The PDK used here is IHP SG13G2 with a modified .lib file: the timing, capacitance and power values were changed, while the .lef, .gds and wire RC files are unchanged. All results below are for the modified .lib, and differ from what the original PDK gives.

[config.mk]
export PLATFORM = ihp-sg13g2
export DESIGN_NAME = pico_fifo_param
export DESIGN_NICKNAME = d
export VERILOG_FILES = /design/src/rtl/pico_fifo_pkg.sv /design/src/rtl/pico_fifo_ram.sv /design/src/rtl/pico_fifo_param.sv
export SDC_FILE = /design/constraint.sdc
export NUM_CORES = 1
export LEC_CHECK = 0
export ABC_CLOCK_PERIOD_IN_PS = 1100
export BUFFER_PORTS_ARGS = -buffer_cell sg13g2_buf_4
export CAP_MARGIN = 40
export CORE_MARGIN = 35
export CORE_UTILIZATION = 60
export CTS_CLUSTER_DIAMETER = 200
export DETAILED_ROUTE_END_ITERATION = 10
export GPL_TIMING_DRIVEN = 0
export LIB_FILES = /design/modified/sg13g2_stdcell_typ_1p20V_25C.lib
export PLACE_DENSITY = 0.81
export SETUP_SLACK_MARGIN = 0.3
export SLEW_MARGIN = 20
export SYNTH_ARGS = -nofsm -noshare
export SYNTH_HDL_FRONTEND = slang
export SYNTH_HIERARCHICAL = 1
export SYNTH_SLANG_ARGS = --single-unit
[constraint.sdc]
create_clock -name clk -period 1.1 [get_ports clk]
set_clock_uncertainty 0.05 [all_clocks]
set_input_delay 0.275 -clock clk [delete_from_list [all_inputs] [get_ports clk]]
set_output_delay 0.275 -clock clk [all_outputs]
set_load 0.01 [all_outputs]
[src/rtl/pico_fifo_pkg.sv]
// Shared definitions for the parametrised PicoBlaze FIFO: read-mode
// encoding, default almost-full/almost-empty settings and the helper
// that sizes the occupancy counter.
package pico_fifo_pkg;

  // Read-port behaviour of the FIFO.
  typedef enum logic {
    FIFO_STD  = 1'b0,  // registered read, data one cycle after rd_en
    FIFO_FWFT = 1'b1   // head entry always presented on dout
  } fifo_mode_e;

  // almost_empty default: asserted at or below this many entries.
  localparam int AE_THRESH_DEF = 2;
  // almost_full default: asserted this many entries below full.
  localparam int AF_MARGIN_DEF = 2;

  // Bits needed to hold an occupancy of 0..depth inclusive.
  function automatic int clog2_cnt(input int depth);
    return $clog2(depth + 1);
  endfunction

endpackage

[src/rtl/pico_fifo_ram.sv]
// Simple dual-port storage for the FIFO: one synchronous write port and
// one synchronous read port. The array itself is not reset; only the read
// data register is, so the FIFO output is clean coming out of reset.
module pico_fifo_ram #(
  parameter int WIDTH = 8,
  parameter int DEPTH = 16
) (
  input  logic                       clk,
  input  logic                       rst_n,
  input  logic                       wr_en,
  input  logic [$clog2(DEPTH)-1:0]   wr_addr,
  input  logic [WIDTH-1:0]           wr_data,
  input  logic                       rd_en,
  input  logic [$clog2(DEPTH)-1:0]   rd_addr,
  output logic [WIDTH-1:0]           rd_data
);

  logic [WIDTH-1:0] mem [DEPTH];

  // Write port: store the word at wr_addr.
  always_ff @(posedge clk) begin
    if (wr_en) mem[wr_addr] <= wr_data;
  end

  // Read port: capture mem[rd_addr]; holds its value when not enabled.
  always_ff @(posedge clk or negedge rst_n) begin
    if (!rst_n)     rd_data <= '0;
    else if (rd_en) rd_data <= mem[rd_addr];
  end

endmodule

[src/rtl/pico_fifo_param.sv]
// Parametrised single-channel FIFO between a producer and a consumer
// PicoBlaze. Provides standard or first-word-fall-through reads, an
// occupancy count, programmable almost flags, synchronous flush and
// sticky overflow/underflow indications.
//
// Handshake: a write happens on a rising edge when wr_en is high and the
// FIFO is not full (full acts as the inverse of ready); a read happens
// when rd_en is high and the FIFO is not empty. flush overrides both.
// Requests made against full/empty are dropped and flagged as
// overflow/underflow; they never stall or alter the contents.
module pico_fifo_param
  import pico_fifo_pkg::*;
#(
  parameter int WIDTH     = 8,
  parameter int DEPTH     = 16,
  parameter int FWFT      = 0,
  parameter int AF_THRESH = DEPTH - AF_MARGIN_DEF,
  parameter int AE_THRESH = AE_THRESH_DEF
) (
  input  logic                          clk,
  input  logic                          rst_n,
  input  logic                          wr_en,
  input  logic [WIDTH-1:0]              din,
  input  logic                          rd_en,
  output logic [WIDTH-1:0]              dout,
  output logic                          dout_valid,
  output logic                          full,
  output logic                          empty,
  output logic                          almost_full,
  output logic                          almost_empty,
  output logic [clog2_cnt(DEPTH)-1:0]   count,
  input  logic                          flush,
  output logic                          overflow,
  output logic                          underflow,
  input  logic                          clr_err
);

  localparam int         AW      = $clog2(DEPTH);
  localparam int         CW      = clog2_cnt(DEPTH);
  localparam fifo_mode_e MODE    = (FWFT != 0) ? FIFO_FWFT : FIFO_STD;
  localparam logic [CW-1:0] DEPTH_C = CW'(DEPTH);
  localparam logic [CW-1:0] AF_C    = CW'(AF_THRESH);
  localparam logic [CW-1:0] AE_C    = CW'(AE_THRESH);

  logic [AW-1:0]    wr_ptr_q, rd_ptr_q, wr_ptr_nx, rd_ptr_nx;
  logic [CW-1:0]    count_q, count_nx;
  logic             full_q, empty_q, af_q, ae_q;
  logic             ovf_q, unf_q;
  logic             dv_q;
  logic             byp_sel_q;
  logic [WIDTH-1:0] byp_data_q;
  logic             wr_accept, rd_accept;
  logic             ram_rd_en;
  logic [AW-1:0]    ram_rd_addr;
  logic [WIDTH-1:0] ram_rd_data;
  logic [WIDTH-1:0] head;

  assign wr_accept = wr_en && !full_q  && !flush;
  assign rd_accept = rd_en && !empty_q && !flush;

  // Next pointers and occupancy; flush returns everything to the origin.
  always_comb begin
    wr_ptr_nx = wr_ptr_q;
    rd_ptr_nx = rd_ptr_q;
    count_nx  = count_q;
    if (flush) begin
      wr_ptr_nx = '0;
      rd_ptr_nx = '0;
      count_nx  = '0;
    end else begin
      if (wr_accept) wr_ptr_nx = wr_ptr_q + AW'(1);
      if (rd_accept) rd_ptr_nx = rd_ptr_q + AW'(1);
      if (wr_accept && !rd_accept)      count_nx = count_q + CW'(1);
      else if (!wr_accept && rd_accept) count_nx = count_q - CW'(1);
    end
  end

  // Pointer, count and flag registers; flags come from the next count so
  // they change on the same edge as count.
  always_ff @(posedge clk or negedge rst_n) begin
    if (!rst_n) begin
      wr_ptr_q <= '0;
      rd_ptr_q <= '0;
      count_q  <= '0;
      full_q   <= 1'b0;
      empty_q  <= 1'b1;
      af_q     <= 1'b0;
      ae_q     <= 1'b1;
    end else begin
      wr_ptr_q <= wr_ptr_nx;
      rd_ptr_q <= rd_ptr_nx;
      count_q  <= count_nx;
      full_q   <= (count_nx == DEPTH_C);
      empty_q  <= (count_nx == '0);
      af_q     <= (count_nx >= AF_C);
      ae_q     <= (count_nx <= AE_C);
    end
  end

  // Sticky error flags; a new error in the same cycle beats clr_err.
  always_ff @(posedge clk or negedge rst_n) begin
    if (!rst_n) begin
      ovf_q <= 1'b0;
      unf_q <= 1'b0;
    end else begin
      if (wr_en && full_q && !flush) ovf_q <= 1'b1;
      else if (clr_err)              ovf_q <= 1'b0;
      if (rd_en && empty_q && !flush) unf_q <= 1'b1;
      else if (clr_err)               unf_q <= 1'b0;
    end
  end

  // Output staging: dout_valid for standard reads, and a bypass for FWFT
  // when the word being written is the one that becomes the head (the
  // RAM read port would otherwise return the stale entry at that address).
  always_ff @(posedge clk or negedge rst_n) begin
    if (!rst_n) begin
      dv_q       <= 1'b0;
      byp_sel_q  <= 1'b0;
      byp_data_q <= '0;
    end else begin
      dv_q      <= rd_accept;
      byp_sel_q <= wr_accept && (wr_ptr_q == rd_ptr_nx);
      if (wr_accept) byp_data_q <= din;
    end
  end

  // Standard mode reads only on an accepted pop; FWFT keeps prefetching
  // whatever will be the head after this edge.
  assign ram_rd_en   = (MODE == FIFO_FWFT) ? 1'b1      : rd_accept;
  assign ram_rd_addr = (MODE == FIFO_FWFT) ? rd_ptr_nx : rd_ptr_q;

  pico_fifo_ram #(
    .WIDTH (WIDTH),
    .DEPTH (DEPTH)
  ) u_ram (
    .clk     (clk),
    .rst_n   (rst_n),
    .wr_en   (wr_accept),
    .wr_addr (wr_ptr_q),
    .wr_data (din),
    .rd_en   (ram_rd_en),
    .rd_addr (ram_rd_addr),
    .rd_data (ram_rd_data)
  );

  assign head = byp_sel_q ? byp_data_q : ram_rd_data;

  assign dout         = (MODE == FIFO_FWFT) ? (empty_q ? '0 : head) : ram_rd_data;
  assign dout_valid   = (MODE == FIFO_FWFT) ? !empty_q : dv_q;
  assign full         = full_q;
  assign empty        = empty_q;
  assign almost_full  = af_q;
  assign almost_empty = ae_q;
  assign count        = count_q;
  assign overflow     = ovf_q;
  assign underflow    = unf_q;

endmodule

[ihp-sg13g2_excerpts/config.mk]
# Some lines of ihp-sg13g2/config.mk
# A value set with ?= is a default, which the design's own settings replace.
export DONT_USE_CELLS += \
sg13g2_lgcp_1 \
sg13g2_sighold \
sg13g2_slgcp_1 \
sg13g2_dfrbp_2
export IO_PLACER_V ?= Metal2
export IO_PLACER_H ?= Metal3
export CORE_MARGIN ?= 17.5
export PLACE_DENSITY ?= 0.65
export MIN_ROUTING_LAYER    ?= Metal2
export MAX_ROUTING_LAYER    ?= Metal5
[ihp-sg13g2_excerpts/tech.lef]
# Some lines of ihp-sg13g2/lef/sg13g2_tech.lef
LAYER Metal1
  TYPE ROUTING ;
  DIRECTION HORIZONTAL ;
  PITCH 0.42 ;
  WIDTH 0.16 ;
END Metal1
LAYER Metal2
  TYPE ROUTING ;
  DIRECTION VERTICAL ;
  PITCH 0.48 ;
  WIDTH 0.20 ;
END Metal2
LAYER Metal3
  TYPE ROUTING ;
  DIRECTION HORIZONTAL ;
  PITCH 0.42 ;
  WIDTH 0.20 ;
END Metal3
LAYER Metal4
  TYPE ROUTING ;
  DIRECTION VERTICAL ;
  PITCH 0.48 ;
  WIDTH 0.20 ;
END Metal4
LAYER Metal5
  TYPE ROUTING ;
  DIRECTION HORIZONTAL ;
  PITCH 0.42 ;
  WIDTH 0.20 ;
END Metal5
# Some lines of ihp-sg13g2/lef/sg13g2_stdcell.lef
SITE CoreSite
  CLASS CORE ;
  SIZE 0.48 BY 3.78 ;
END CoreSite
[ihp-sg13g2_excerpts/setRC.tcl]
# Some lines of ihp-sg13g2/setRC.tcl
# Resistance in kohm and capacitance in pF, per um of wire. Final timing uses extracted values instead.
set_layer_rc -layer Metal2 -resistance 2.53519E-03 -capacitance 1.69121E-04
set_layer_rc -layer Metal3 -resistance 1.54329E-03 -capacitance 1.82832E-04
set_layer_rc -layer Metal4 -resistance 6.31424E-04 -capacitance 1.66454E-04
set_layer_rc -layer Metal5 -resistance 6.84051E-04 -capacitance 8.57431E-05
set_wire_rc -signal -resistance 2.07259E-03 -capacitance 1.73072E-04
set_wire_rc -clock -resistance 2.48603E-03 -capacitance 1.44812E-04
[ihp-sg13g2_excerpts/modified/cells.lib]
/* modified .lib: these are not the original PDK's values */
/* An excerpt, not the whole library; the values are the modified ones that the flow read. It holds,
   for a selection of cell families, the type with the most instances after synthesis of run 1. It
   also covers part of the worst setup path after synthesis of run 1. Some of that path's arcs have
   their delay table, with only the index points near the path's slews and loads. Of an arc's
   conditions, only those that set its delay on the path are kept. The other tables are samples, cut
   to their first index points. Other cells, attributes and tables are omitted. */
/* /design/modified/sg13g2_stdcell_typ_1p20V_25C.lib (modified) */
library (sg13g2_stdcell_typ_1p20V_25C) {
  delay_model : table_lookup;
  capacitive_load_unit (1,pf);
  leakage_power_unit : "1pW";
  time_unit : "1ns";
  voltage_unit : "1V";
  nom_voltage : 1.2;
  power_lut_template (POWER_7x7ds1) {
    variable_1 : input_transition_time;
    variable_2 : total_output_net_capacitance;
  }
  lu_table_template (TIMING_DELAY_7x7ds1) {
    variable_1 : input_net_transition;
    variable_2 : total_output_net_capacitance;
  }
  power_lut_template (passive_POWER_7x1ds1) {
    variable_1 : input_transition_time;
  }
  cell (sg13g2_a22oi_1) {
    area : 10.8486;
    cell_leakage_power : 148.586;
    pin (Y) {
      direction : "output";
      function : "!((A1*A2)+(B1*B2))";
      max_capacitance : 0.3;
      timing () {
        related_pin : "A1";
        timing_sense : negative_unate;
        timing_type : combinational;
        cell_rise (TIMING_DELAY_7x7ds1) {
          index_1 ("0.0186, 0.0966");
          index_2 ("0.001, 0.0234, 0.039");
          values ( \
            "0.0340674, 0.116897, 0.173717", \
            "0.0516776, 0.137879, 0.194935" \
          );
        }
      }
    }
    pin (A1) {
      direction : "input";
      capacitance : 0.0026691;
    }
    pin (A2) {
      direction : "input";
      capacitance : 0.00266229;
    }
    pin (B1) {
      direction : "input";
      capacitance : 0.00261257;
    }
    pin (B2) {
      direction : "input";
      capacitance : 0.00259324;
    }
  }
  cell (sg13g2_and2_1) {
    area : 9.072;
    pin (X) {
      direction : "output";
      function : "(A*B)";
      max_capacitance : 0.3;
      timing () {
        related_pin : "B";
        timing_sense : positive_unate;
        timing_type : combinational;
        cell_rise (TIMING_DELAY_7x7ds1) {
          index_1 ("0.0186, 0.0966");
          index_2 ("0.001, 0.0234, 0.039");
          values ( \
            "0.0630693, 0.124339, 0.163134", \
            "0.090586, 0.152558, 0.191403" \
          );
        }
      }
    }
    pin (A) {
      direction : "input";
      capacitance : 0.00244086;
    }
    pin (B) {
      direction : "input";
      capacitance : 0.00243468;
    }
  }
  cell (sg13g2_and4_1) {
    area : 14.5152;
    cell_leakage_power : 144.314;
    pin (X) {
      direction : "output";
      function : "(A*B*C*D)";
      max_capacitance : 0.3;
    }
    pin (A) {
      direction : "input";
      capacitance : 0.00227498;
    }
    pin (B) {
      direction : "input";
      capacitance : 0.00239596;
    }
    pin (C) {
      direction : "input";
      capacitance : 0.00239154;
    }
    pin (D) {
      direction : "input";
      capacitance : 0.00239918;
    }
  }
  cell (sg13g2_buf_1) {
    area : 7.2576;
    cell_leakage_power : 105.904;
    pin (X) {
      direction : "output";
      function : "A";
      max_capacitance : 0.3;
    }
    pin (A) {
      direction : "input";
      capacitance : 0.00201442;
    }
  }
  cell (sg13g2_buf_4) {
    area : 14.5152;
    pin (X) {
      direction : "output";
      function : "A";
      max_capacitance : 1.2;
      timing () {
        related_pin : "A";
        timing_sense : positive_unate;
        timing_type : combinational;
        cell_rise (TIMING_DELAY_7x7ds1) {
          index_1 ("0.0186, 0.0966");
          index_2 ("0.001, 0.0936");
          values ( \
            "0.0503125, 0.103995", \
            "0.079919, 0.134441" \
          );
        }
      }
    }
    pin (A) {
      direction : "input";
      capacitance : 0.00329491;
    }
  }
  cell (sg13g2_dfrbpq_1) {
    area : 48.9888;
    cell_leakage_power : 709.617;
    pin (Q) {
      direction : "output";
      function : "IQ";
      max_capacitance : 0.3;
      timing () {
        related_pin : "CLK";
        timing_sense : non_unate;
        timing_type : rising_edge;
        cell_rise (TIMING_DELAY_7x7ds1) {
          index_1 ("0.0186, 0.0966, 0.174");
          index_2 ("0.001, 0.0234, 0.039");
          values ( \
            "0.0875347, 0.124071, 0.148328", \
            "0.108574, 0.145433, 0.169755", \
            "0.122949, 0.15974, 0.184056" \
          );
        }
      }
    }
    pin (CLK) {
      direction : "input";
      capacitance : 0.00238192;
      internal_power () {
        rise_power (passive_POWER_7x1ds1) {
          index_1 ("0.0186, 0.0966");
          values ( \
            "0.0107154, 0.0103407" \
          );
        }
      }
    }
    pin (D) {
      direction : "input";
      capacitance : 0.00122087;
    }
    pin (RESET_B) {
      direction : "input";
      capacitance : 0.00437453;
    }
    ff (IQ,IQN) {
      clear : "RESET_B'";
      clocked_on : "CLK";
      next_state : "D";
    }
  }
  cell (sg13g2_inv_1) {
    area : 5.4432;
    cell_leakage_power : 93.8748;
    pin (Y) {
      direction : "output";
      function : "!(A)";
      max_capacitance : 0.3;
      timing () {
        related_pin : "A";
        timing_sense : negative_unate;
        timing_type : combinational;
        cell_rise (TIMING_DELAY_7x7ds1) {
          index_1 ("0.0186, 0.0966");
          index_2 ("0.001, 0.0234");
          values ( \
            "0.0129558, 0.053485", \
            "0.025095, 0.0802488" \
          );
        }
      }
    }
    pin (A) {
      direction : "input";
      capacitance : 0.0026954;
    }
  }
  cell (sg13g2_mux2_1) {
    area : 18.144;
    cell_leakage_power : 234.022;
    pin (X) {
      direction : "output";
      function : "(!S*A0)+(S*A1)";
      max_capacitance : 0.3;
      timing () {
        related_pin : "S";
        timing_sense : negative_unate;
        timing_type : combinational;
        when : "(A0 * !A1)";
        cell_fall (TIMING_DELAY_7x7ds1) {
          index_1 ("0.0186, 0.0966");
          index_2 ("0.001, 0.0234");
          values ( \
            "0.112272, 0.165794", \
            "0.139314, 0.192778" \
          );
        }
      }
      internal_power () {
        related_pin : "S";
        rise_power (POWER_7x7ds1) {
          index_1 ("0.0186, 0.0966, 0.174");
          index_2 ("0.001, 0.0234, 0.039");
          values ( \
            "0.0114367, 0.0119163, 0.0119509", \
            "0.0113216, 0.0117769, 0.0118505", \
            "0.0112823, 0.0116484, 0.011726" \
          );
        }
      }
    }
    pin (A0) {
      direction : "input";
      capacitance : 0.00286397;
    }
    pin (A1) {
      direction : "input";
      capacitance : 0.00297115;
    }
    pin (S) {
      direction : "input";
      capacitance : 0.00520182;
    }
  }
  cell (sg13g2_nand2_2) {
    area : 10.8864;
    pin (Y) {
      direction : "output";
      function : "!(A*B)";
      max_capacitance : 0.6;
      timing () {
        related_pin : "B";
        timing_sense : negative_unate;
        timing_type : combinational;
        cell_fall (TIMING_DELAY_7x7ds1) {
          index_1 ("0.0186, 0.0966, 0.174");
          index_2 ("0.001, 0.0468, 0.078");
          values ( \
            "0.0184469, 0.0732518, 0.109822", \
            "0.0315455, 0.0935842, 0.130549", \
            "0.0388995, 0.110937, 0.149576" \
          );
        }
      }
    }
    pin (A) {
      direction : "input";
      capacitance : 0.00497654;
    }
    pin (B) {
      direction : "input";
      capacitance : 0.00508469;
    }
  }
  cell (sg13g2_nand4_1) {
    area : 10.8864;
    cell_leakage_power : 129.116;
    pin (Y) {
      direction : "output";
      function : "!(A*B*C*D)";
      max_capacitance : 0.3;
    }
    pin (A) {
      direction : "input";
      capacitance : 0.00255522;
    }
    pin (B) {
      direction : "input";
      capacitance : 0.0026792;
    }
    pin (C) {
      direction : "input";
      capacitance : 0.00269587;
    }
    pin (D) {
      direction : "input";
      capacitance : 0.00266941;
    }
  }
  cell (sg13g2_nor2_1) {
    area : 7.2576;
    cell_leakage_power : 129.361;
    pin (Y) {
      direction : "output";
      function : "!(A+B)";
      max_capacitance : 0.3;
      internal_power () {
        related_pin : "B";
        rise_power (POWER_7x7ds1) {
          index_1 ("0.0186, 0.0966");
          index_2 ("0.001, 0.0234, 0.039");
          values ( \
            "0.00165321, 0.00196243, 0.00196429", \
            "0.00159147, 0.00177497, 0.00180125" \
          );
        }
      }
    }
    pin (A) {
      direction : "input";
      capacitance : 0.00322312;
    }
    pin (B) {
      direction : "input";
      capacitance : 0.0030942;
    }
  }
  cell (sg13g2_nor2b_2) {
    area : 12.7008;
    pin (Y) {
      direction : "output";
      function : "!(A+!B_N)";
      max_capacitance : 0.6;
      timing () {
        related_pin : "A";
        timing_sense : negative_unate;
        timing_type : combinational;
        cell_rise (TIMING_DELAY_7x7ds1) {
          index_1 ("0.0186, 0.0966");
          index_2 ("0.001, 0.0468");
          values ( \
            "0.0254992, 0.138542", \
            "0.0425834, 0.167862" \
          );
        }
      }
      timing () {
        related_pin : "B_N";
        timing_sense : positive_unate;
        timing_type : combinational;
        cell_rise (TIMING_DELAY_7x7ds1) {
          index_1 ("0.0186, 0.0966, 0.174");
          index_2 ("0.001, 0.0468, 0.078");
          values ( \
            "0.0652026, 0.177605, 0.252137", \
            "0.0967647, 0.209265, 0.284034", \
            "0.117719, 0.230878, 0.305618" \
          );
        }
      }
    }
    pin (A) {
      direction : "input";
      capacitance : 0.00601195;
    }
    pin (B_N) {
      direction : "input";
      capacitance : 0.0028413;
    }
  }
  cell (sg13g2_nor3_2) {
    area : 16.3296;
    pin (Y) {
      direction : "output";
      function : "!(A+B+C)";
      max_capacitance : 0.6;
      timing () {
        related_pin : "C";
        timing_sense : negative_unate;
        timing_type : combinational;
        cell_rise (TIMING_DELAY_7x7ds1) {
          index_1 ("0.0186, 0.0966");
          index_2 ("0.001, 0.0468, 0.078");
          values ( \
            "0.0384273, 0.210427, 0.32433", \
            "0.0577077, 0.234756, 0.349255" \
          );
        }
      }
    }
    pin (A) {
      direction : "input";
      capacitance : 0.00610527;
    }
    pin (B) {
      direction : "input";
      capacitance : 0.00609691;
    }
    pin (C) {
      direction : "input";
      capacitance : 0.00590616;
    }
  }
  cell (sg13g2_o21ai_1) {
    area : 9.072;
    cell_leakage_power : 235.55;
    pin (Y) {
      direction : "output";
      function : "!((A1+A2)*B1)";
      max_capacitance : 0.3;
      timing () {
        related_pin : "A1";
        timing_sense : negative_unate;
        timing_type : combinational;
        cell_rise (TIMING_DELAY_7x7ds1) {
          index_1 ("0.0186, 0.0966");
          index_2 ("0.001, 0.0234");
          values ( \
            "0.0387681, 0.129704", \
            "0.055302, 0.148499" \
          );
        }
      }
    }
    pin (A1) {
      direction : "input";
      capacitance : 0.00296696;
    }
    pin (A2) {
      direction : "input";
      capacitance : 0.00293973;
    }
    pin (B1) {
      direction : "input";
      capacitance : 0.00282447;
    }
  }
  cell (sg13g2_or2_1) {
    area : 9.072;
    cell_leakage_power : 128.682;
    pin (X) {
      direction : "output";
      function : "(A+B)";
      max_capacitance : 0.3;
      timing () {
        related_pin : "A";
        timing_sense : positive_unate;
        timing_type : combinational;
        cell_rise (TIMING_DELAY_7x7ds1) {
          index_1 ("0.0186, 0.0966");
          index_2 ("0.001, 0.0234, 0.039");
          values ( \
            "0.0276197, 0.0599471, 0.0812293", \
            "0.0458299, 0.0784137, 0.0997219" \
          );
        }
      }
    }
    pin (A) {
      direction : "input";
      capacitance : 0.00207375;
    }
    pin (B) {
      direction : "input";
      capacitance : 0.00192958;
    }
  }
  cell (sg13g2_tiehi) {
    area : 7.2576;
    cell_leakage_power : 99.293;
    pin (L_HI) {
      direction : "output";
      function : "1";
    }
  }
  cell (sg13g2_xor2_1) {
    area : 14.5152;
    cell_leakage_power : 262.44;
    pin (X) {
      direction : "output";
      function : "(A^B)";
      max_capacitance : 0.3;
      timing () {
        related_pin : "A";
        timing_sense : non_unate;
        timing_type : combinational;
        cell_rise (TIMING_DELAY_7x7ds1) {
          index_1 ("0.0186, 0.0966");
          index_2 ("0.001, 0.0234");
          values ( \
            "0.0340612, 0.110587", \
            "0.050657, 0.129785" \
          );
        }
      }
    }
    pin (A) {
      direction : "input";
      capacitance : 0.00654961;
    }
    pin (B) {
      direction : "input";
      capacitance : 0.0058546;
    }
  }
}
(results with the modified .lib)
==> Word level (Yosys, flattened, before mapping) <==
Memories as Yosys holds them, arrays and structs flattened. A register that Yosys moved wholly into a read port is not among the register bits.
Cells that the tools add are included.
{ "totals": {"regBits": 20, "mem_bits_rw": 128, "wordCells": 51, "memories": 1} }
{ "memory_table": {"columns": ["name", "words", "width", "read_ports", "rd_ports_with_merged_regs", "wr", "line_no", "text"], "rows": [
  ["u_ram.mem", 16, 8, 1, 1, 1, "pico_fifo_ram.sv:18", "logic [WIDTH-1:0] mem [DEPTH];"]
]} }
{ "classes": {"n_addsub": 4, "n_lt_le_gt_ge": 2, "eq_ne": 1, "n_mux": 12, "n_reduce_logical": 21} }
{ "ops": {"columns": ["operator", "count"], "rows": [
  ["$mux W4", 4],
  ["$mux W5", 3],
  ["$logic_and A1 B1 Y1", 10],
  ["$add A4 B1 Y4 const B", 2],
  ["$reduce_bool A2 Y1", 4],
  ["$logic_not A1 Y1", 6],
  ["$add A5 B1 Y5 const B", 1],
  ["$eq A5 B5 Y1 const B", 1],
  ["$ge A5 B4 Y1 const B", 1],
  ["$le A5 B2 Y1 const B", 1],
  ["$logic_not A5 Y1", 1],
  ["$mux W1", 5],
  ["$sub A5 B1 Y5 const B", 1]
]} }

==> Depth between registers and ports, before layout <==
Gate-level depths: netlist of run 1.
{ "logic_depth": {"word_depth": 9, "mapped_depth": 8} }

==> Modules after synthesis <==
Netlist of run 1, hierarchy kept.
{ "modules_own_cells": {"columns": ["mod", "instances", "cells_each", "area_each_um2", "seq_area_each_um2"], "rows": [
  ["pico_fifo_ram", 1, 408, 11651.8, 6662.5],
  ["pico_fifo_param", 1, 120, 2033.9, 979.8]
]} }

==> Worst setup path before layout of run 1 <==
OpenSTA, ideal clock, no wires.
{ "synth_path": {"path_kind": "input to register", "from": "in flush", "to": "mem u_ram.mem[1][4]", "setup_time_ns": 0.067, "arrival_time_ns": 0.922, "required_ns": 0.983, "path_slack_ns": 0.061, "stages": 8, "path_buffers": 2, "path_cell_list": "buf_2 nor2b_2 and2_1 nor2b_2 nand2_2 nor3_2 buf_4 mux2_1"} }
{ "synth_via": {"elab_chain_cells": 4} }
{ "synth_rtl": {"columns": ["item", "line_no", "text"], "rows": [
  ["start, declared", "pico_fifo_param.sv:32", "input logic flush,"],
  ["$logic_not A1 Y1", "pico_fifo_param.sv:58", "assign wr_accept = wr_en && !full_q && !flush;"],
  ["$logic_and A1 B1 Y1", "pico_fifo_param.sv:58", null],
  ["via wr_accept", "pico_fifo_param.sv:52", "logic wr_accept, rd_accept;"],
  ["$mux W1", "pico_fifo_ram.sv:22", "if (wr_en) mem[wr_addr] <= wr_data;"],
  ["$mux W1 (implied by the code)", "pico_fifo_ram.sv:22", null],
  ["end, declared", "pico_fifo_ram.sv:18", null]
]} }
The timed path passes the listed nets, and every way through them passes these cells.

==> Worst setup path after layout of run 1 <==
{ "layout_path": {"from": "in flush", "to": "mem u_ram.mem[14][2]"} }
Same word-level chain as after synthesis.

==> The excerpt's cells in the synthesized netlist of run 1 <==
{ "synth_cells_by_type": {"columns": ["cell", "count", "total_area_um2"], "rows": [
  ["dfrbpq_1", 156, 7642.3],
  ["mux2_1", 147, 2667.2],
  ["nor2_1", 27, 196.0],
  ["buf_1", 20, 145.2],
  ["buf_4", 19, 275.8],
  ["inv_1", 17, 92.5],
  ["o21ai_1", 11, 99.8],
  ["xor2_1", 8, 116.1],
  ["a22oi_1", 8, 86.8],
  ["nand4_1", 6, 65.3],
  ["and4_1", 3, 43.5],
  ["and2_1", 3, 27.2],
  ["or2_1", 3, 27.2],
  ["nor3_2", 2, 32.7],
  ["nor2b_2", 2, 25.4],
  ["nand2_2", 1, 10.9],
  ["tiehi", 1, 7.3],
  ["other types (18)", 94, 2124.7],
  ["total", 528, 13685.7]
]} }

==> Worst setup path after synthesis of run 1, arc by arc <==
OpenSTA, ideal clock, no wires.
{ "synth_path_start": {"path_kind": "input to register", "input_arrival_ns": 0.2750} }
{ "synth_arcs": {"columns": ["cell", "pins", "edges", "input_transition_ns", "fanout", "output_load_pF", "cell_delay_ns", "out_arrival_ns"], "rows": [
  ["buf_2", "A to X", "fall to fall", 0.0000, 10, 0.0302, 0.0649, 0.3399],
  ["nor2b_2", "A to Y", "fall to rise", 0.0409, 3, 0.0076, 0.0473, 0.3872],
  ["and2_1", "B to X", "rise to rise", 0.0442, 7, 0.0189, 0.1212, 0.5084],
  ["nor2b_2", "B_N to Y", "rise to rise", 0.0783, 2, 0.0104, 0.1124, 0.6208],
  ["nand2_2", "B to Y", "rise to fall", 0.0533, 4, 0.0150, 0.0420, 0.6628],
  ["nor3_2", "C to Y", "fall to rise", 0.0347, 1, 0.0034, 0.0516, 0.7145],
  ["buf_4", "A to X", "rise to rise", 0.0503, 8, 0.0420, 0.0863, 0.8007],
  ["mux2_1", "S to X", "rise to fall", 0.0418, 1, 0.0012, 0.1209, 0.9216]
]} }
{ "synth_path_end": {"arrival_time_ns": 0.9216, "required_ns": 0.9830, "path_slack_ns": 0.0614} }

(results with the modified .lib)
==> results of run 1 <==
area by class of cell:
type,count,area share
multi-input cells,299,0.2935
flip-flops and latches,156,0.4302
tie cells,128,0.05219
plain buffers,55,0.06075
clock buffers,53,0.08654
repair buffers,90,0.07156
inverters,17,0.005301
layout by cell type (no fill, tap or decap), types with 5 or more instances in the layout:
cell      instances
dfrbpq_1        148
mux2_1          145
tiehi           128
buf_8            61
buf_1            51
buf_4            40
mux4_1           33
buf_16           30
inv_1            16
buf_2            16
nor2_1           14
nor2_2           13
o21ai_1          11
xor2_1            8
a22oi_1           8
dfrbpq_2          8
nand2_1           6
nand4_1           6
nand3b_1          5
nand3_1           5
kinds of logic (layout without fill, tap and decap cells):
| family | Yosys count | count (layout) | share of synthesized area |
|---|---|---|---|
| compound gates | 27 | 27 | 0.02013 |
| mux | 180 | 180 | 0.2868 |
| simple gates | 80 | 80 | 0.05581 |
| flops | 156 | 156 | 0.5584 |
| xor+xnor | 12 | 12 | 0.01273 |
| other cells | 1 | 128 | 0.0005303 |
| buf+inv | 72 | 215 | 0.06563 |
through the flow:
step           setup slack [ns]  area [sq um]
2_1_floorplan            0.1211         14760
3_3_place_gp           -0.04683         15120
3_5_place_dp            -0.2144         15320
4_1_cts                  0.1974         17570
5_1_grt                  0.1264         17800
6_report                 0.1517         17800
routing by layer:
layer,global-route usage,part of all wire,vias up
Metal2,0.1832,0.55,2366
Metal5,0,0.0027,-
Metal3,0.1073,0.40,161
Metal4,0.001779,0.049,3
Metal1,-,-,2469
synthesized netlist by cell type, drive strengths merged:
| master | number | area, sq um |
|---|---|---|
| dfrbpq | 156 | 7642 |
| buf | 55 | 805.6 |
| a21oi | 4 | 36.29 |
| nand2b | 4 | 41.73 |
| and3 | 2 | 25.40 |
| xnor2 | 4 | 58.06 |
| or3 | 1 | 12.70 |
| nand3b | 5 | 63.50 |
| tiehi | 1 | 7.258 |
| nor4 | 1 | 21.77 |
| nor2 | 27 | 196.0 |
| nand3 | 5 | 45.36 |
| mux4 | 33 | 1257 |
| inv | 17 | 92.53 |
| nor2b | 5 | 52.62 |
| nor3 | 8 | 87.09 |
| a21o | 3 | 38.10 |
| mux2 | 147 | 2667 |
| a22oi | 8 | 86.79 |
| o21ai | 11 | 99.79 |
| nand4 | 6 | 65.32 |
| and2 | 3 | 27.22 |
| or2 | 3 | 27.22 |
| and4 | 3 | 43.55 |
| a221oi | 1 | 14.52 |
| nand2 | 7 | 54.43 |
| xor2 | 8 | 116.1 |
flip-flops by register name (all words and copies together), names as in the netlist:
| signal | cells |
|---|---|
| u_ram/rd_data | 8 |
| overflow | 1 |
| count | 5 |
| wr_ptr_q | 4 |
| dout_valid | 1 |
| empty | 1 |
| almost_empty | 1 |
| underflow | 1 |
| almost_full | 1 |
| full | 1 |
| ram_rd_addr | 4 |
| u_ram/mem | 128 |
how the worst max path moves through the flow:
stage / depth (start not counted) / from / to / slack [ns]
2_1_floorplan: 8 / flush / u_ram/mem[12][0] / 0.12
3_3_place_gp: 9 / flush / u_ram/mem[12][1] / -0.05
3_5_place_dp: 10 / flush / u_ram/mem[13][2] / -0.21
4_1_cts: 12 / flush / u_ram/mem[6][2] / 0.20
5_1_grt: 12 / flush / u_ram/mem[14][2] / 0.13
6_report: 12 / flush / u_ram/mem[14][2] / 0.15
power breakdown:
| part | switching, mW | total, mW | internal [mW] |
|---|---|---|---|
| logic | 0.671 | 1.83 | 1.16 |
| registers | 0.247 | 8.53 | 8.29 |
| clock network | 1.73 | 6.00 | 4.27 |
repair_timing:
action,4_1_cts,5_1_grt
endpoints found under the setup margin,144,141
pin swaps,17,14
hold endpoints to repair,0,0
setup buffers,23,14
resized for setup,72,18
worst max-delay path: stages:
cell and delay, ns:
buf_16 0.04, buf_16 0.05, buf_16 0.04, nor2b_2 0.04, and2_2 0.12, buf_1 0.06, nand3b_1 0.04, buf_2 0.07
buf_2 0.06, nor2_2 0.06, buf_8 0.07, mux2_1 0.12
==> reports/metrics.yaml, run 1 <==
run_status:
  status: "finished with violations"
  failed_checks: "fanout limit"
critical_path:
  critPathKind: "input port to flop"
  worstPathArrival_ns: 1.06
  ff2ff_setup_slack_ns: 0.21
  crit_path_end_kind: "flop"
  worstSetupStartpointType: "input port"
  ff2ff_path_depth: 8
  critPathMaxFanout: 8
  required_ns: 1.21
  reg2reg_to: "almost_empty"
  crit-reg2reg-launch: "count[2]"
placed_design:
  numPortBuffers: 25
  dpl.hpwl_mm: 17.73
  place_inst: 708
  routabilityCongestion: 0.4992
clock_network:
  ctsHtreeMaxLevel: 5
  clk_latency_ns: 0.25
  cts.clk_slew.worst_paths_ns: 0.02
  cts_sinks: 156
  cts_tree: "done"
  max-clock-path-buffers: 3
  numCtsBuffers: 49
  cts_hold_buf: 0
  clockRootBuffer: "buf_8"
routing:
  wire_per_inst_microns: 33.07
  first_iter_violations: 386
  first_pass_iters: 4
  postRouteAntennaNets: 0
  metal3_wirelength_mm: 10.61
  drc_errors: 0
  num_vias: 4999
  via_per_inst: 6.264
  metal2_length_mm: 14.41
  wl_metal4_mm: 1.306
  postRouteWirelength_mm: 26.39
layout:
  fillers: 697
  final-seq-area_sq_um: 7657
  fin_nets: 810
  drive_above_1_share: 0.2318
  final_util: 0.8011
  area_growth_syn_to_layout_pct: 30.05
  multiInputGateArea_sq_um: 5224
  antenna_cells: 0
  fin_cells: 798
global_route:
  grt_first_pass_wirelength_mm: 39.20
  grtUsageTotal: 0.07102
  grt_max_degree: 17
  grt_antenna_before_repair: 0
  grt_pass1_vias: 5258
  grt-ovfl-total: 0
hold_path:
  holdPathStages: 3
  hp-start: "rd_en"
  min_path_type: "input port to flop"
  whs_endpoint: "underflow"
power:
  vdd_drop_max_uv: 13490
  p_leak_nw: 639.4
  power_per_cell_area_nw_per_um2: 919.5
  power_mw: 16.37
floorplan:
  die_h_microns: 221.0
  dieArea_sq_um: 48850
  tapCellCount: 0
  die_w_microns: 221.0
  core_area_sq_um: 22220
  row_count: 39
  io_pins: 34
  start_util: 0.6160
sta:
  worstMarginPinSlew_ns: 0.1715
  slew_violations: 0
  period_share: 0.8621
  rsz0062_at_grt: "true"
  hold_viol: 0
  finalHoldWorstSlack_ns: 0.08999
  timing.fmax_ghz: 1.054
  maxSlewHeadroom: 0.9316
  fin_crit_ns: 0.9483
  setup-tns-final_ns: 0
  setup_viol_count_final: 0
  drv_fanout: 1
logic_synthesis:
  yosysWarningCount: 4
  syn_area_sq_um: 13690
  ys_seq_elements: 156
  netlist_instances: 528
  syn_area_per_cell_sq_um: 25.92
  synth-seq-area-share: 0.5584
  netlist-cell-type-count: 35
flow_run:
  cap_viol_max_count: 0
Power figures use the tool's default switching activity.
==> run 2: changes to the inputs <==
- ABC_CLOCK_PERIOD_IN_PS: 1100 -> 1180
- CELL_PAD_IN_SITES_DETAIL_PLACEMENT: default -> 1
- CELL_PAD_IN_SITES_GLOBAL_PLACEMENT: default -> 2
- CORE_UTILIZATION: 60 -> 49
- PLACE_DENSITY: 0.81 -> default
- PLACE_DENSITY_LB_ADDON: default -> 0.1
- SYNTH_HIERARCHICAL: 1 -> default
- clock period: 1.1 -> 1.18 ns (I/O delays scaled with it)
(results with the modified .lib)
==> reports/metrics.yaml, run 2 <==
clock_network:
  cts.clk_slew.worst_paths_ns: 0.02  # about the same
  clockRootBuffer: "buf_8"
  numCtsBuffers: 49  # unchanged
  cts_sinks: 156  # unchanged
  clk_latency_ns: 0.24  # about the same
  ctsHtreeMaxLevel: 5  # unchanged
  cts_hold_buf: 0  # unchanged
  max-clock-path-buffers: 3  # unchanged
  cts_tree: "done"
sta:
  hold_viol: 0  # unchanged
  setup_viol_count_final: 0  # unchanged
  drv_fanout: 1  # unchanged
  fin_crit_ns: 0.8965
  setup-tns-final_ns: 0  # unchanged
  timing.fmax_ghz: 1.115
  maxSlewHeadroom: 0.9220  # -0.009642
  worstMarginPinSlew_ns: 0.1957  # +0.02418 ns
  finalHoldWorstSlack_ns: 0.1008  # +0.01082 ns
  period_share: 0.7598
  rsz0062_at_grt: "true"
  slew_violations: 0  # unchanged
floorplan:
  tapCellCount: 0  # unchanged
  die_w_microns: 236.0  # +6.8%
  core_area_sq_um: 26920  # +21%
  start_util: 0.5019  # -0.1140
  io_pins: 34  # unchanged
  row_count: 43  # +10%
  die_h_microns: 236.0  # +6.8%
  dieArea_sq_um: 55720  # +14%
placed_design:
  numPortBuffers: 24  # -4.0%
  dpl.hpwl_mm: 19.70  # +11%
  place_inst: 732  # +3.4%
  routabilityCongestion: 0.4820  # -3.4%
  post_dp_cell_area_sq_um: 15110  # -1.4%
logic_synthesis:
  yosysTopAreaCell: "dfrbpq_1"
  syn_area_sq_um: 13510  # -1.3%
  netlist_instances: 550  # +4.2%
  syn_area_per_cell_sq_um: 24.56  # -5.2%
  synth_ff_type: "dfrbpq_1"
  ys_seq_elements: 156  # unchanged
  yosys-top-cells-count: "dfrbpq_1, mux2_1, mux4_1"
  synth_most_common_cell: "dfrbpq_1"
  synth_top_area_share: 0.5657  # +0.007273
  synth.area.top_cells: "dfrbpq_1, mux2_1, mux4_1"
  yosysWarningCount: 1  # -3
  synth-seq-area-share: 0.5657  # +0.007273
  netlist-cell-type-count: 34  # -2.9%
global_route:
  metal4_usage: 0.0009382  # -0.0008410
  use_metal3: 0.1091  # +0.001812
  grt.metal2_usage: 0.1712  # -0.01194
  grtUsageTotal: 0.06870  # -0.002318
  grt-busiest-layer: "Metal2"
  grt_pass1_vias: 5512  # +4.8%
  grt_antenna_before_repair: 0  # unchanged
  grt-ovfl-total: 0  # unchanged
  grt_max_degree: 17  # unchanged
  grt_first_pass_wirelength_mm: 42.39  # +8.1%
critical_path:
  crit_path_end_kind: "flop"
  crit-reg2reg-launch: "full"
  worstPathArrival_ns: 1.02  # -0.04 ns
  critPathMaxFanout: 7  # -1
  worstSetupStartpointType: "flop"
  required_ns: 1.30  # +0.09 ns
  critPathKind: "flop to flop"
  cp-startpoint: "full"
layout:
  fin_cells: 801  # +0.38%
  fin_nets: 813  # +0.37%
  final_common_cell: "dfrbpq_1"
  top_register: "u_ram.mem"
  antenna_cells: 0  # unchanged
  finalInstanceArea_sq_um: 17190  # -3.4%
  area_growth_syn_to_layout_pct: 27.22
  layout_common_cells: "dfrbpq_1, mux2_1, tiehi"
  largest_reg_flops: 128  # unchanged
  drive_above_1_share: 0.1998  # -0.03208
routing:
  postRouteAntennaNets: 0  # unchanged
  num_vias: 4895  # -2.1%
  postRouteWirelength_mm: 28.33  # +7.4%
  first_iter_violations: 133  # -66%
  first_pass_iters: 4  # unchanged
  wire_per_inst_microns: 35.37  # +6.9%
  via_per_inst: 6.111  # -2.4%
  drc_errors: 0  # unchanged
power:
  vdd_drop_max_uv: 22160  # +64%
  power_per_cell_area_nw_per_um2: 858.4  # -6.6%
  p_leak_nw: 1022  # +60%
hold_path:
  min_path_type: "flop to flop"
  hp-start: "u_ram.rd_data[3]"
run_status:
  failed_checks: "fanout limit"
  status: "finished with violations"
flow_run:
  cap_viol_max_count: 0  # unchanged
[run 2: cell types whose count changed after synthesis, moves of 6 or more]
cell / change
buf_4: -11
nand2_1: +15
buf_2: +17
nor2b_1: +6
a21oi_1: +10
nor4_1: +6
nand2b_1: +6
mux2_1: -6
buf_1: +6
[run 2: final timing paths]
path / cells past startpoint / slack (ns) / to
max reg2reg: 11 / 0.28 / almost_empty
max: 11 / 0.28 / almost_empty
min in group asynchronous: 2 / 0.31 / u_ram.rd_data[4]
max in group asynchronous: 5 / 0.41 / u_ram.rd_data[3]
min: 2 / 0.10 / u_ram.rd_data[3]
min reg2reg: 2 / 0.10 / u_ram.rd_data[3]
[run 2: cell type report]
type	count	area [sq um]
Buffer	60	760.2
Fill cell	1473	9729
Tie cell	128	929.0
Sequential cell	156	7644
Inverter	14	76.20
Multi-Input combinational cell	319	5318
Timing Repair Buffer	71	919.9
Clock buffer	53	1540
[run 2: logic make-up after synthesis]
kind of cell	Yosys count	synth area share
AOI/OAI and AO/OA	34	0.02442
xor gates and xnor gates	14	0.01504
buffers and inverters	74	0.04781
DFF	156	0.5657
muxes	174	0.2811
other	1	0.0005372
and+or+nand+nor	97	0.06541
[run 2: timing repair]
item	CTS	global route
pin swaps	5	2
endpoints found under the setup margin	138	119
resized for setup	46	26
setup buffers	9	7
[run 2: critical path, cell delays in order, from the launching register on]
cell	delay (ns)
dfrbpq_2	0.10
nand2b_2	0.05
buf_8	0.05
buf_16	0.05
nor2_2	0.06
buf_2	0.06
buf_1	0.06
buf_1	0.05
and2_1	0.09
and3_1	0.12
nor4_2	0.04
a21oi_1	0.04
[run 2: metal layers]
layer / part of all wire / wire, microns
Metal3: 0.44 / 12420
Metal4: 0.015 / 422
Metal2: 0.55 / 15490
Metal5: 0 / 0
[run 2: power by group]
| part | switching [mW] | internal (mW) | total (mW) |
|---|---|---|---|
| clock network | 1.65 | 3.98 | 5.64 |
| registers | 0.186 | 7.65 | 7.84 |
| logic | 0.516 | 0.759 | 1.27 |
| total | 2.36 | 12.4 | 14.8 |
[run 2: stage by stage]
| stage | setup WS [ns] | total power [mW] | util |
|---|---|---|---|
| finish | 0.2835 | 14.75 | 0.6386 |
| global route | 0.2370 | 15.19 | 0.6386 |
| CTS | 0.3079 | 14.79 | 0.6298 |
| detailed placement | -0.2631 | 9.086 | 0.5615 |
| global placement | 0.07616 | 9.013 | 0.5532 |
| floorplan | 0.2352 | 8.630 | - |
==> run 3: changes to the inputs <==
- ABC_CLOCK_PERIOD_IN_PS: 1180 -> 910
- CORE_UTILIZATION: 49 -> 46
- clock period: 1.18 -> 0.91 ns (I/O delays scaled with it)
(results with the modified .lib)
==> reports/metrics.yaml, run 3 (same netlist as run 2, synthesis figures left out) <==
floorplan:
  io_pins: 34  # unchanged
  dieArea_sq_um: 58260  # +4.6%
  row_count: 44  # +2.3%
  die_h_microns: 241.4  # +2.3%
  core_area_sq_um: 28420  # +5.6%
  start_util: 0.4754  # -0.02656
  die_w_microns: 241.4  # +2.3%
  tapCellCount: 0  # unchanged
clock_network:
  ctsHtreeMaxLevel: 5  # unchanged
  numCtsBuffers: 49  # unchanged
  clockRootBuffer: "buf_8"
  cts_hold_buf: 0  # unchanged
  cts_sinks: 156  # unchanged
  cts_tree: "done"
  clk_latency_ns: 0.24  # about the same
  cts.clk_slew.worst_paths_ns: 0.02  # about the same
  max-clock-path-buffers: 3  # unchanged
power:
  power_mw: 19.94  # +35%
  vdd_drop_max_uv: 7820  # -65%
  p_leak_nw: 950.5  # -7.0%
  power_per_cell_area_nw_per_um2: 1015  # +18%
sta:
  worstMarginPinSlew_ns: 0.2263  # +0.03058 ns
  rsz0062_at_grt: "true"
  fin_crit_ns: 0.9466  # +0.05009 ns
  slew_violations: 0  # unchanged
  period_share: 1.040  # +0.2805
  setup-tns-final_ns: -0.3572  # -0.3572 ns
  hold_viol: 0  # unchanged
  finalHoldWorstSlack_ns: 0.03658  # -0.06423 ns
  setup_viol_count_final: 26  # +26
  fin_ws_ns: -0.03662  # -0.3201 ns
  maxSlewHeadroom: 0.9098  # -0.01220
  drv_fanout: 1  # unchanged
  timing.fmax_ghz: 1.056  # -5.3%
layout:
  fillers: 1479  # +0.41%
  fin_nets: 889  # +9.3%
  layout_common_cells: "mux2_1, dfrbpq_1, tiehi"
  fin_cells: 877  # +9.5%
  top_register: "u_ram.mem"
  final_common_cell: "mux2_1"
  final_util: 0.6909  # +0.05239
  area_growth_syn_to_layout_pct: 45.35
  finalInstanceArea_sq_um: 19640  # +14%
  antenna_cells: 0  # unchanged
  drive_above_1_share: 0.2908  # +0.09101
  largest_reg_flops: 128  # unchanged
placed_design:
  dpl.hpwl_mm: 19.88  # +0.92%
  numPortBuffers: 24  # unchanged
  post_dp_cell_area_sq_um: 15330  # +1.5%
  place_ws_ns: -0.4958  # -0.2328 ns
  routabilityCongestion: 0.4874  # +1.1%
  place_inst: 731  # -0.14%
run_status:
  failed_checks: "fanout limit, setup timing"
  status: "finished with violations"
routing:
  postRouteWirelength_mm: 33.24  # +17%
  wire_per_inst_microns: 37.90  # +7.1%
  num_vias: 5302  # +8.3%
  drc_errors: 0  # unchanged
  postRouteAntennaNets: 0  # unchanged
  metal2_length_mm: 18.95  # +22%
  metal3_wirelength_mm: 13.34  # +7.4%
  first_pass_iters: 4  # unchanged
  wl_metal4_microns: 943  # +120%
  via_per_inst: 6.046  # -1.1%
  first_iter_violations: 207  # +56%
global_route:
  grt-ovfl-total: 0  # unchanged
  grt_antenna_before_repair: 0  # unchanged
  grt_first_pass_wirelength_mm: 45.53  # +7.4%
  grtUsageTotal: 0.07020  # +0.001494
  grt_max_degree: 17  # unchanged
  grt_pass1_vias: 5658  # +2.6%
critical_path:
  path_cells: "nand2b_1 -> buf_8 -> buf_16 -> nor2_2 -> buf_1 -> buf_1 -> buf_2 -> buf_2 -> buf_2 -> buf_2 -> buf_2 -> buf_2 -> nand4_1 -> nand3_1 -> nand2b_1"
  worstPathBufferInverterCount: 10  # +5
  critPathKind: "flop to flop"
  worstSetupStartpointType: "flop"
  required_ns: 1.04  # -0.26 ns
  critPathMaxFanout: 4  # -3
  crit_path_end_kind: "flop"
  crit_slowest_cell: "dfrbpq_2"
  worstPathArrival_ns: 1.07  # +0.05 ns
  slowest_delay_ns: 0.10  # -0.02 ns
  critPathMostFrequentCell: "buf_2"
  cp_top_family: "buffers and inverters"
flow_run:
  cap_viol_max_count: 0  # unchanged
hold_path:
  min_path_type: "input port to flop"
[run 3: path summary, 6_finish.rpt]
path / slack, ns / cells after the start / end / from
min reg2reg: 0.11 / 2 / u_ram.rd_data[2] / u_ram.rd_data[2]
max in group asynchronous: 0.32 / 5 / overflow / rst_n
min in group asynchronous: 0.18 / 2 / u_ram.rd_data[0] / rst_n
max reg2reg: -0.04 / 15 / wr_ptr_q[3] / full
min: 0.04 / 2 / overflow / clr_err
max: -0.04 / 15 / wr_ptr_q[3] / full
[run 3: worst register-to-register path: cells and delay by family, from the launching register on]
| kind | cells | stage delay [ns] |
|---|---|---|
| buffers and inverters | 10 | 0.50 |
| DFF | 1 | 0.10 |
| and+or+nand+nor | 5 | 0.24 |
[run 3: power breakdown]
part,internal [mW],switching (mW),total [mW]
sequential,9.96,0.279,10.2
clock,5.17,2.31,7.48
combinational,1.45,0.779,2.23
total,16.6,3.36,19.9
[run 3: area by class of cell]
class,count,area (sq um),share of cell area
inverters,14,83.46,0.004250
plain buffers,60,1359,0.06920
multi-input cells,319,5387,0.2743
flip-flops and latches,156,7675,0.3908
clock buffers,53,1540,0.07844
repair buffers,147,2664,0.1356
tie cells,128,929.0,0.04731
[run 3: routing by layer]
layer	GRT usage	up-vias	part of all wire
Metal1	-	2644	-
Metal3	0.1074	99	0.40
Metal2	0.1789	2559	0.57
Metal5	0	-	0
Metal4	0.001915	0	0.028
[run 3: repair_timing]
| action | in CTS | in global routing |
|---|---|---|
| endpoints found under the hold margin | 0 | 0 |
| setup buffers | 53 | 40 |
| setup endpoints to repair | 187 | 181 |
| cloned | 0 | 0 |
| pin swaps | 27 | 18 |
| resized for setup | 167 | 65 |
